**src/rtl/uvma_apb_req_arbiter.sv**
```systemverilog
// Round-robin arbiter sharing one APB master port among NUM_REQ requesters.
// Sequences SETUP/ACCESS, routes responses back, aborts stalled transfers.
module uvma_apb_req_arbiter #(
  parameter int NUM_REQ        = 4,
  parameter int ADDR_WIDTH     = 32,
  parameter int DATA_WIDTH     = 32,
  parameter int TIMEOUT_CYCLES = 16
) (
  input  logic                         clk,
  input  logic                         reset_n,
  input  logic [NUM_REQ-1:0]           req_valid,
  output logic [NUM_REQ-1:0]           req_ready,
  input  logic [NUM_REQ*ADDR_WIDTH-1:0] req_addr,
  input  logic [NUM_REQ-1:0]           req_write,
  input  logic [NUM_REQ*DATA_WIDTH-1:0] req_wdata,
  input  logic [NUM_REQ*DATA_WIDTH/8-1:0] req_strb,
  input  logic [NUM_REQ*3-1:0]         req_prot,
  output logic [NUM_REQ-1:0]           rsp_valid,
  output logic [DATA_WIDTH-1:0]        rsp_rdata,
  output logic                         rsp_err,
  output logic                         timeout,
  output logic                         psel,
  output logic                         penable,
  output logic                         pwrite,
  output logic [ADDR_WIDTH-1:0]        paddr,
  output logic [DATA_WIDTH-1:0]        pwdata,
  output logic [DATA_WIDTH/8-1:0]      pstrb,
  output logic [2:0]                   pprot,
  input  logic                         pready,
  input  logic                         pslverr,
  input  logic [DATA_WIDTH-1:0]        prdata
);

  localparam int IW = (NUM_REQ > 1) ? $clog2(NUM_REQ) : 1;
  localparam int SW = DATA_WIDTH / 8;
  localparam int CW = (TIMEOUT_CYCLES > 1) ? $clog2(TIMEOUT_CYCLES) : 1;
  localparam bit TO_EN = (TIMEOUT_CYCLES > 0);
  localparam logic [CW-1:0] CNT_LAST =
    CW'((TIMEOUT_CYCLES > 0) ? TIMEOUT_CYCLES - 1 : 0);

  typedef enum logic [1:0] {
    IDLE,
    SETUP,
    ACCESS
  } state_t;

  state_t                 state_q, state_d;
  logic [IW-1:0]          last_q, last_d;
  logic [IW-1:0]          owner_q, owner_d;
  logic [CW-1:0]          cnt_q, cnt_d;
  logic                   psel_q, psel_d;
  logic                   penable_q, penable_d;
  logic                   pwrite_q, pwrite_d;
  logic [ADDR_WIDTH-1:0]  paddr_q, paddr_d;
  logic [DATA_WIDTH-1:0]  pwdata_q, pwdata_d;
  logic [SW-1:0]          pstrb_q, pstrb_d;
  logic [2:0]             pprot_q, pprot_d;
  logic [NUM_REQ-1:0]     rsp_valid_q, rsp_valid_d;
  logic [DATA_WIDTH-1:0]  rsp_rdata_q, rsp_rdata_d;
  logic                   rsp_err_q, rsp_err_d;
  logic                   timeout_q, timeout_d;

  logic                   arb_en;
  logic                   hit;
  logic                   grant;
  logic [IW-1:0]          winner;
  logic [IW-1:0]          cand;
  int                     idx;
  logic [ADDR_WIDTH-1:0]  sel_addr;
  logic                   sel_write;
  logic [DATA_WIDTH-1:0]  sel_wdata;
  logic [SW-1:0]          sel_strb;
  logic [2:0]             sel_prot;

  // Scan from the requester after the last winner, wrapping around
  always_comb begin
    arb_en = (state_q == IDLE) || ((state_q == ACCESS) && pready);
    hit    = 1'b0;
    winner = '0;
    cand   = '0;
    idx    = 0;
    for (int i = 1; i <= NUM_REQ; i++) begin
      idx = int'(last_q) + i;
      if (idx >= NUM_REQ) idx = idx - NUM_REQ;
      cand = IW'(idx);
      if (!hit && req_valid[cand]) begin
        hit    = 1'b1;
        winner = cand;
      end
    end
    grant = hit && arb_en;
  end

  always_comb begin
    sel_addr  = '0;
    sel_write = 1'b0;
    sel_wdata = '0;
    sel_strb  = '0;
    sel_prot  = '0;
    for (int i = 0; i < NUM_REQ; i++) begin
      if (winner == IW'(i)) begin
        sel_addr  = req_addr[i*ADDR_WIDTH +: ADDR_WIDTH];
        sel_write = req_write[i];
        sel_wdata = req_wdata[i*DATA_WIDTH +: DATA_WIDTH];
        sel_strb  = req_strb[i*SW +: SW];
        sel_prot  = req_prot[i*3 +: 3];
      end
    end
  end

  assign req_ready = grant ? (NUM_REQ'(1) << winner) : '0;

  always_comb begin
    state_d     = state_q;
    last_d      = last_q;
    owner_d     = owner_q;
    cnt_d       = cnt_q;
    pwrite_d    = pwrite_q;
    paddr_d     = paddr_q;
    pwdata_d    = pwdata_q;
    pstrb_d     = pstrb_q;
    pprot_d     = pprot_q;
    rsp_valid_d = '0;
    rsp_rdata_d = '0;
    rsp_err_d   = 1'b0;
    timeout_d   = 1'b0;
    unique case (state_q)
      IDLE: ;
      SETUP: begin
        state_d = ACCESS;
        cnt_d   = '0;
      end
      ACCESS: begin
        if (pready) begin
          state_d     = IDLE;
          rsp_valid_d = NUM_REQ'(1) << owner_q;
          rsp_rdata_d = pwrite_q ? '0 : prdata;
          rsp_err_d   = pslverr;
        end else if (TO_EN && (cnt_q == CNT_LAST)) begin
          state_d     = IDLE;
          rsp_valid_d = NUM_REQ'(1) << owner_q;
          rsp_err_d   = 1'b1;
          timeout_d   = 1'b1;
        end else begin
          cnt_d = cnt_q + 1'b1;
        end
      end
      default: state_d = IDLE;
    endcase
    // A grant in the completion cycle overrides the return to IDLE
    if (grant) begin
      state_d  = SETUP;
      last_d   = winner;
      owner_d  = winner;
      paddr_d  = sel_addr;
      pwrite_d = sel_write;
      pwdata_d = sel_write ? sel_wdata : '0;
      pstrb_d  = sel_write ? sel_strb : '0;
      pprot_d  = sel_prot;
    end
    psel_d    = (state_d != IDLE);
    penable_d = (state_d == ACCESS);
  end

  always_ff @(posedge clk or negedge reset_n) begin
    if (!reset_n) begin
      state_q     <= IDLE;
      last_q      <= IW'(NUM_REQ - 1);
      owner_q     <= '0;
      cnt_q       <= '0;
      psel_q      <= 1'b0;
      penable_q   <= 1'b0;
      pwrite_q    <= 1'b0;
      paddr_q     <= '0;
      pwdata_q    <= '0;
      pstrb_q     <= '0;
      pprot_q     <= '0;
      rsp_valid_q <= '0;
      rsp_rdata_q <= '0;
      rsp_err_q   <= 1'b0;
      timeout_q   <= 1'b0;
    end else begin
      state_q     <= state_d;
      last_q      <= last_d;
      owner_q     <= owner_d;
      cnt_q       <= cnt_d;
      psel_q      <= psel_d;
      penable_q   <= penable_d;
      pwrite_q    <= pwrite_d;
      paddr_q     <= paddr_d;
      pwdata_q    <= pwdata_d;
      pstrb_q     <= pstrb_d;
      pprot_q     <= pprot_d;
      rsp_valid_q <= rsp_valid_d;
      rsp_rdata_q <= rsp_rdata_d;
      rsp_err_q   <= rsp_err_d;
      timeout_q   <= timeout_d;
    end
  end

  assign psel      = psel_q;
  assign penable   = penable_q;
  assign pwrite    = pwrite_q;
  assign paddr     = paddr_q;
  assign pwdata    = pwdata_q;
  assign pstrb     = pstrb_q;
  assign pprot     = pprot_q;
  assign rsp_valid = rsp_valid_q;
  assign rsp_rdata = rsp_rdata_q;
  assign rsp_err   = rsp_err_q;
  assign timeout   = timeout_q;

endmodule

```
**config.mk**
```make
export PLATFORM = asap7
export DESIGN_NAME = uvma_apb_req_arbiter
export DESIGN_NICKNAME = d
export VERILOG_FILES = /design/src/rtl/uvma_apb_req_arbiter.sv
export SDC_FILE = /design/constraint.sdc
export NUM_CORES = 1
export LEC_CHECK = 0
export CAP_MARGIN = 30
export CELL_PAD_IN_SITES_DETAIL_PLACEMENT = 0
export CELL_PAD_IN_SITES_GLOBAL_PLACEMENT = 1
export CORE_ASPECT_RATIO = 1.75
export CORE_MARGIN = 2
export CORE_UTILIZATION = 35
export CORNER = TC
export CTS_CLUSTER_SIZE = 24
export DETAILED_ROUTE_END_ITERATION = 10
export DONT_BUFFER_PORTS = 1
export PLACE_DENSITY = 0.72
export SETUP_SLACK_MARGIN = 10.0
export SLEW_MARGIN = 30
export SYNTH_ARGS = -nofsm -noshare
export SYNTH_HDL_FRONTEND = slang
export SYNTH_SLANG_ARGS = --single-unit
```
**constraint.sdc**
```tcl
# times in ps, capacitances in fF
create_clock -name clk -period 630 [get_ports clk]
set_input_delay 0 -clock clk [delete_from_list [all_inputs] [get_ports clk]]
set_output_delay 0 -clock clk [all_outputs]
set_load 2 [all_outputs]
```
==> impl_metrics.yaml, run 1 <==
cts:
  htreeDepth: 4
  cts_root_buf: "BUFx8"
  cts_setup_buffers: 0
  clkLatencyLatePin_ps: 81
  cts.sinks: 121
  hold_buffers: 219
  clockBufferDepth: 2
  numCtsBuffers: 17
  cts_tree: "built"
  clk_pin_slew_ps: 14
floorplan:
  die_area_um2: 466
  die_w_um: 17.2
  io_pins: 444
  die_h_um: 27.1
  std_cell_rows: 84
  core_um2: 298
  initial_core_util_pct: 35.8
logic_synthesis:
  synth_ff_type: "DFFASRHQNx1"
  post_synth_num_cell_types: 29
  synth_seq_cells: 121
  netlist_area_um2: 107
  synth_area_per_cell_um2: 0.131
  yosys_warnings: 1
  yosysSeqAreaShare_pct: 43.0
  synthCells: 814
  async_reset_ff_share_pct: 100
timing:
  slew_headroom_pct: 31.4
  holdWs_ps: -19.7
  fmax_mhz: 2120
  min_period_ps: 471
  tightest_slew_ps: 219
  final.period_utilization_pct: 74.8
  hold_viol: 49
  setup_tns_ps: 0
  finalWorstSetupSlack_ps: 159
  rsz0062_at_grt: "false"
  finalMaxSlewViolations: 0
  skew_ps: 6.89
  setup-violations-final: 0
min_path:
  holdCritPathClass: "in -> reg"
  min_path_cells: 4
grt:
  grt_pass1_wl_mm: 5.38
  grt_use_total_pct: 9.48
  grt_overflow_total: 0
  grt_max_degree: 121
  first_global_vias: 8385
run_status:
  violations: "hold timing"
  outcome: "finished, violations left"
worst_setup_path:
  critPathKind: "reg -> reg"
  cp_cell_sequence: "AND3x1, AO221x2, AND3x1, AO222x2, BUFx2, OA21x2, BUFx2"
  endpoint_kind: "flip-flop"
  crit_fanout: 38
  r2r_cells: 7
  start_kind: "flip-flop"
  crit_required_ps: 689
  critPathMaxStageDelay_ps: 121
  crit_family: "simple AND/OR/NAND/NOR gates"
  crit_slowest_cell: "AND3x1"
  arrival_ps: 530
  critPathBufInv: 2
  crit_cells: 7
route:
  postRouteAntennaNets: 0
  m3_length_mm: 1.77
  drt_iter0_drc: 285
  wl_per_cell_um: 2.60
  vias: 10397
  wl_mm: 4.07
  dr_wl_m4_um: 794
  m2Wirelength_mm: 1.24
  drcViolationCount: 0
  vias_per_cell: 6.63
  drt-pass1-iter-count: 4
cells_and_area:
  fill_cells: 1387
  multi_input_area_um2: 50.8
  fin_util_pct: 52.8
  n_antenna_cell: 0
  drive_gt1_share_pct: 56.8
  area_growth_pct: 47.5
  nNetsFinal: 1714
  seq_area_um2: 45.9
placement:
  dp_hpwl_mm: 2.85
  pre_cts_ws_ps: 202
  gp_congestion: 0.572
  portBuffers: 0
power:
  switchingPower_mw: 0.608
  p_leak_nw: 123
  p_sw_share_pct: 37.2
  p_total_mw: 1.64
  seq_power_share_pct: 22.0
  p_comb_share_pct: 58.0
  max-vdd-ir-drop_v: 0.00310
  intPower_mw: 1.03
  power_frac_clock_pct: 20.0
  p_per_area_nw_per_um2: 10400
run:
  drv_cap: 0
path summary, 6_finish.rpt:
kind                                   from             to  slack (ps)
worst max-delay path              last_q[1]      paddr[13]         159
worst min-delay path            req_strb[4]       pstrb[0]         -20
worst max register to register    last_q[1]      paddr[13]         159
worst min register to register   owner_q[1]     owner_q[1]          63
max in group asynchronous           reset_n  rsp_rdata[20]         518
min in group asynchronous           reset_n      last_q[1]           4
sequential cells by signal, summed over array words and instances, names as in the netlist:
signal and count:
pstrb 4, owner_q 2, state_q 1, cnt_q 4, timeout 1, last_q 2
pwrite 1, paddr 32, pprot 3, rsp_rdata 32, penable 1, rsp_err 1
rsp_valid 4, pwdata 32, psel 1
per-layer routing:
layer,vias up,part of all wire (%),track usage (%)
M1,3754,-,-
M5,2,6.4,4.52
M2,5352,31,17.0
M4,194,19,8.57
M7,-,0,0
M6,0,0.025,0
M3,1095,43,17.1
worst min-delay path, stage by stage:
cell,delay [ps]
AO21x1,18
AND2x2,18
AO221x1,20
BUFx2,18
logic make-up after synthesis:
logic type,after synthesis,share of synthesized area [%]
flops,121,43.0
buf+inv,183,9.22
simple gates,239,19.9
other cells,1,0.0410
compound gates,270,27.8
power by group through the flow:
stage | logic [mW] | registers, mW | clock network [mW]
floorplan | 0.615 | 0.360 | 0
global placement | 0.670 | 0.362 | 0
detailed placement | 0.675 | 0.363 | 0
CTS | 0.795 | 0.359 | 0.331
global route | 0.991 | 0.364 | 0.341
finish | 0.948 | 0.360 | 0.328
metrics by stage:
stage          instances  area, um^2
3_5_place_dp        1049         113
6_report            1567         157
2_1_floorplan        934         112
5_1_grt             1567         157
3_3_place_gp        1049         113
4_1_cts             1300         137
Yosys cell counts (6+ instances only):
cell         count  area [um^2]
AO222x2         25         4.37
AO221x1         37         5.39
AO21x1         159         13.9
NOR2x1           6        0.525
AND2x2         200         17.5
DFFASRHQNx1    121         45.9
NAND2x1          8        0.700
INVx1          123         5.38
OA22x2          10         1.46
BUFx2           53         3.86
OA21x2          27         2.76
AND3x1          10        0.875
BUFx3            6        0.525
layout make-up:
type / count / share of cell area [%]
clock buffer: 17 / 3.38
clock inverter: 15 / 1.46
inverter: 124 / 3.46
multi-input combinational: 509 / 32.4
sequential: 121 / 29.2
tap: 168 / 3.12
tie: 121 / 3.37
timing repair buffer: 492 / 23.7
cell usage in the layout (no fill, tap or decap), types with 16 or more instances in the layout:
master / count
AO21x1: 159
TIEHIx1: 121
BUFx16f: 16
AND2x2: 200
AO222x2: 25
DFFASRHQNx1: 121
AO221x1: 36
INVx1: 123
BUFx2: 480
OA21x2: 27
Power figures use the tool's default switching activity.
==> inputs of run 2 (changes only) <==
==> constraint.sdc (replaced) <==
# times in ps, capacitances in fF
create_clock -name clk -period 437 [get_ports clk]
set_input_delay 0 -clock clk [delete_from_list [all_inputs] [get_ports clk]]
set_output_delay 0 -clock clk [all_outputs]
set_load 2 [all_outputs]
==> impl_metrics.yaml, run 2 (same netlist as run 1, synthesis figures left out) <==
run_status:
  outcome: "finished, violations left"
  violations: "hold timing"
cells_and_area:
  final_common_cell: "BUFx2"
  drive_gt1_share_pct: 57.1
  nNetsFinal: 1722
  multi_input_area_um2: 50.8
  fin_area_um2: 158
  layout_common_cells: "BUFx2, AND2x2, AO21x1, INVx1"
  seq_area_um2: 45.9
  fill_cells: 1405
  n_antenna_cell: 0
  area_growth_pct: 48.2
  stdcell_count: 1575
worst_setup_path:
  arrival_ps: 499
  endpoint_kind: "flip-flop"
  crit_fanout: 53
  crit_required_ps: 507
  r2r_end: "pwdata[16]"
  r2r_cells: 11
  start_kind: "flip-flop"
  r2r_start: "last_q[1]"
  critPathKind: "reg -> reg"
  setup.worst_path.start: "last_q[1]"
  rrSetupSlack_ps: 8
timing:
  slew_headroom_pct: 34.8
  min_period_ps: 429
  finalMaxSlewViolations: 0
  fmax_mhz: 2330
  hold_viol: 52
  final.period_utilization_pct: 98.3
  holdWs_ps: -32.8
  skew_ps: 8.59
  setup-violations-final: 0
  tightest_slew_ps: 209
cts:
  cts_root_buf: "BUFx8"
  clockBufferDepth: 2
  clkLatencyLatePin_ps: 82
  cts.sinks: 121
  htreeDepth: 4
  cts_tree: "built"
  clk_pin_slew_ps: 14
  numCtsBuffers: 17
power:
  p_leak_nw: 122
  p_total_mw: 2.36
  power_frac_clock_pct: 20.0
  p_per_area_nw_per_um2: 14900
  p_sw_share_pct: 37.2
  p_comb_share_pct: 58.1
  max-vdd-ir-drop_v: 0.00329
  switchingPower_mw: 0.879
  intPower_mw: 1.48
  seq_power_share_pct: 22.0
min_path:
  hp-start: "req_addr[9]"
  holdCritPathClass: "in -> reg"
  min_to: "paddr[9]"
  min_path_cells: 3
floorplan:
  initial_core_util_pct: 35.8
  die_h_um: 27.1
  io_pins: 444
  std_cell_rows: 84
  core_um2: 298
  die_w_um: 17.2
  die_area_um2: 466
placement:
  gp_congestion: 0.571
  dp_hpwl_mm: 2.84
  placed_cells: 1057
  placed_area_um2: 114
  portBuffers: 0
route:
  m2Wirelength_mm: 1.29
  vias_per_cell: 6.52
  wl_mm: 3.98
  wl_per_cell_um: 2.52
  postRouteAntennaNets: 0
  drcViolationCount: 0
  vias: 10264
  m3_length_mm: 1.68
  dr_wl_m4_um: 758
  drt-pass1-iter-count: 4
  drt_iter0_drc: 169
grt:
  grt_overflow_total: 0
  first_global_vias: 8372
  grt_max_degree: 121
  grt_pass1_wl_mm: 5.32
  grt_use_total_pct: 9.29
run:
  drv_cap: 0
-- run 2: layer usage --
metal | vias up | global-route usage, %
M1 | 3770 | -
M2 | 5298 | 17.8
M3 | 1005 | 15.9
M4 | 189 | 8.10
M5 | 2 | 4.47
M6 | 0 | 0.0526
M7 | - | 0.0721
-- run 2: power groups by stage --
stage | clock network [mW] | logic [mW] | registers [mW]
floorplan | 0 | 0.887 | 0.518
global placement | 0 | 0.986 | 0.522
detailed placement | 0 | 0.991 | 0.523
CTS | 0.476 | 1.16 | 0.518
global route | 0.489 | 1.44 | 0.525
finish | 0.471 | 1.37 | 0.519
-- run 2: per-stage QoR --
step                hold slack, ps  setup slack [ps]  util, %  setup TNS [ps]
floorplan                    -26.7               129        -               0
global placement             -17.2              86.0     38.2               0
global route                 -37.3             -3.07     53.1           -7.89
finish                       -32.8              7.64     53.1               0
CTS                          -47.9              49.8     46.4               0
detailed placement           -17.0              81.2     38.2               0
-- run 2: repair_timing --
action,in CTS,in global routing
endpoints found under the hold margin,242,111
setup buffers,0,0
hold buffers,220,265
-- run 2: area by class of cell --
cell class | count | area share [%]
flip-flops and latches | 121 | 29.0
clock buffers | 17 | 3.36
repair buffers | 500 | 23.7
inverters | 124 | 3.44
well taps | 168 | 3.10
tie cells | 121 | 3.35
clock inverters | 15 | 1.85
multi-input cells | 509 | 32.2
-- run 2: worst max path at each step --
stage / end / slack, ps / cells past startpoint
finish: pwdata[16] / 8 / 11
global route: pwdata[18] / -3 / 11
CTS: paddr[7] / 50 / 8
detailed placement: pwdata[13] / 81 / 7
global placement: pwdata[10] / 86 / 7
floorplan: paddr[23] / 129 / 8
-- run 2: critical path: stages (launching register included) --
cell	delay [ps]
DFFASRHQNx1	76
AND3x1	38
AOI221x1	30
BUFx10	42
BUFx3	51
AND2x2	26
AO21x1	21
BUFx2	19
AND2x2	18
AO221x1	30
BUFx2	20
BUFx2	17
==> inputs of run 3 (changes only) <==
--- a/config.mk
+++ b/config.mk
@@ -12,6 +12,7 @@
 export CORE_MARGIN = 2
 export CORE_UTILIZATION = 35
 export CORNER = TC
+export CTS_BUF_LIST = BUFx8_ASAP7_75t_R
 export CTS_CLUSTER_SIZE = 24
 export DETAILED_ROUTE_END_ITERATION = 10
 export DONT_BUFFER_PORTS = 1
==> impl_metrics.yaml, run 3 (same netlist as run 1, synthesis figures left out) <==
floorplan:
  die_area_um2: 466
  core_um2: 298
  die_w_um: 17.2
  std_cell_rows: 84
  die_h_um: 27.1
  io_pins: 444
  initial_core_util_pct: 35.8
cts:
  cts.sinks: 121
  cts_root_buf: "BUFx8"
  clk_pin_slew_ps: 17
  htreeDepth: 4
  clockBufferDepth: 2
  cts_tree: "built"
  hold_buffers: 221
  cts_setup_buffers: 0
  numCtsBuffers: 17
  clkLatencyLatePin_ps: 66
worst_setup_path:
  start_kind: "flip-flop"
  critPathMaxStageDelay_ps: 78
  critical_path.most_common_cell: "BUFx2"
  crit_slowest_cell: "DFFASRHQNx1"
  critPathKind: "reg -> reg"
  crit_family: "compound AO/OA/AOI/OAI gates"
  crit_fanout: 53
  cp_cell_sequence: "AND3x1, AOI221x1, BUFx10, AND2x2, AO21x1, AO222x2, BUFx2, OA21x2, BUFx2"
  critPathBufInv: 3
  arrival_ps: 467
  endpoint_kind: "flip-flop"
  crit_required_ps: 497
cells_and_area:
  n_antenna_cell: 0
  fill_cells: 1412
  nNetsFinal: 1697
  drive_gt1_share_pct: 56.3
  final_common_cell: "BUFx2"
  fin_area_um2: 154
  area_growth_pct: 44.3
  layout_common_cells: "BUFx2, AND2x2, AO21x1, INVx1"
route:
  wl_mm: 4.02
  vias: 10279
  vias_per_cell: 6.63
  drt_iter0_drc: 205
  drt-pass1-iter-count: 5
  drcViolationCount: 0
  postRouteAntennaNets: 0
  wl_per_cell_um: 2.59
timing:
  skew_ps: 5.36
  rsz0062_at_grt: "false"
  finalMaxSlewViolations: 0
  min_period_ps: 407
  slew_headroom_pct: 35.0
  setup_tns_ps: 0
  final.period_utilization_pct: 93.0
  setup-violations-final: 0
  fmax_mhz: 2460
  tightest_slew_ps: 208
  hold_viol: 1
  holdWs_ps: -0.322
placement:
  placed_area_um2: 114
  gp_congestion: 0.571
  dp_hpwl_mm: 2.84
  portBuffers: 0
grt:
  grt_max_degree: 120
  first_global_vias: 8355
  grt_pass1_wl_mm: 5.31
  grt_use_total_pct: 9.28
  grt_overflow_total: 0
run:
  drv_cap: 0
power:
  max-vdd-ir-drop_v: 0.00339
  p_per_area_nw_per_um2: 13900
  p_leak_nw: 115
min_path:
  holdCritPathClass: "in -> reg"
run_status:
  outcome: "finished, violations left"
  violations: "hold timing"
-- run 3: changes by cell type in the layout (fill, tap and decap cells not counted), sizes merged --
cell and delta:
BUF -25
-- run 3: path summary, 6_finish.rpt --
kind                              startpoint    endpoint  slack [ps]  cells after the start
worst max-delay path               last_q[1]    paddr[7]          30                      9
worst min register to register    owner_q[1]  owner_q[1]          63                      1
min in group asynchronous            reset_n   last_q[0]          13                      6
worst min-delay path            req_valid[2]  owner_q[1]        -0.3                      4
max in group asynchronous            reset_n  state_q[0]         315                      7
worst max register to register     last_q[1]    paddr[7]          30                      9
-- run 3: area by class of cell --
class                      count  area, um^2  area share [%]
clock buffer                  17        2.97            1.93
clock inverter                15        2.92            1.90
inverter                     124        5.44            3.54
multi-input combinational    509        50.8            33.1
sequential                   121        45.9            29.8
tap                          168        4.90            3.19
tie                          121        5.29            3.44
timing repair buffer         475        35.6            23.1
-- run 3: power breakdown --
part	total (mW)	switching [mW]	internal [mW]
registers	0.517	0.0497	0.468
logic	1.30	0.624	0.676
clock network	0.318	0.163	0.155
total	2.14	0.837	1.30
-- run 3: layer usage --
metal | GRT usage (%) | vias to the layer above | routed length, um
M6 | 0.0526 | 0 | 0
M1 | - | 3720 | -
M7 | 0.0721 | - | 0
M4 | 8.23 | 222 | 765
M2 | 17.6 | 5285 | 1280
M5 | 4.59 | 4 | 269
M3 | 15.9 | 1048 | 1700
-- run 3: through the flow --
stage	setup WS (ps)	cells	total power, mW	utilization [%]
floorplan	129	934	1.41	-
global route	26.5	1550	2.22	51.7
CTS	51.7	1310	2.01	45.7
finish	30.4	1550	2.14	51.7
detailed placement	81.2	1057	1.51	38.2
global placement	86.0	1057	1.51	38.2
-- run 3: worst min-delay path, cell delays in order --
cell and delay [ps]:
OR4x1 18, NAND2x2 12, INVx2 33, OAI21x1 16
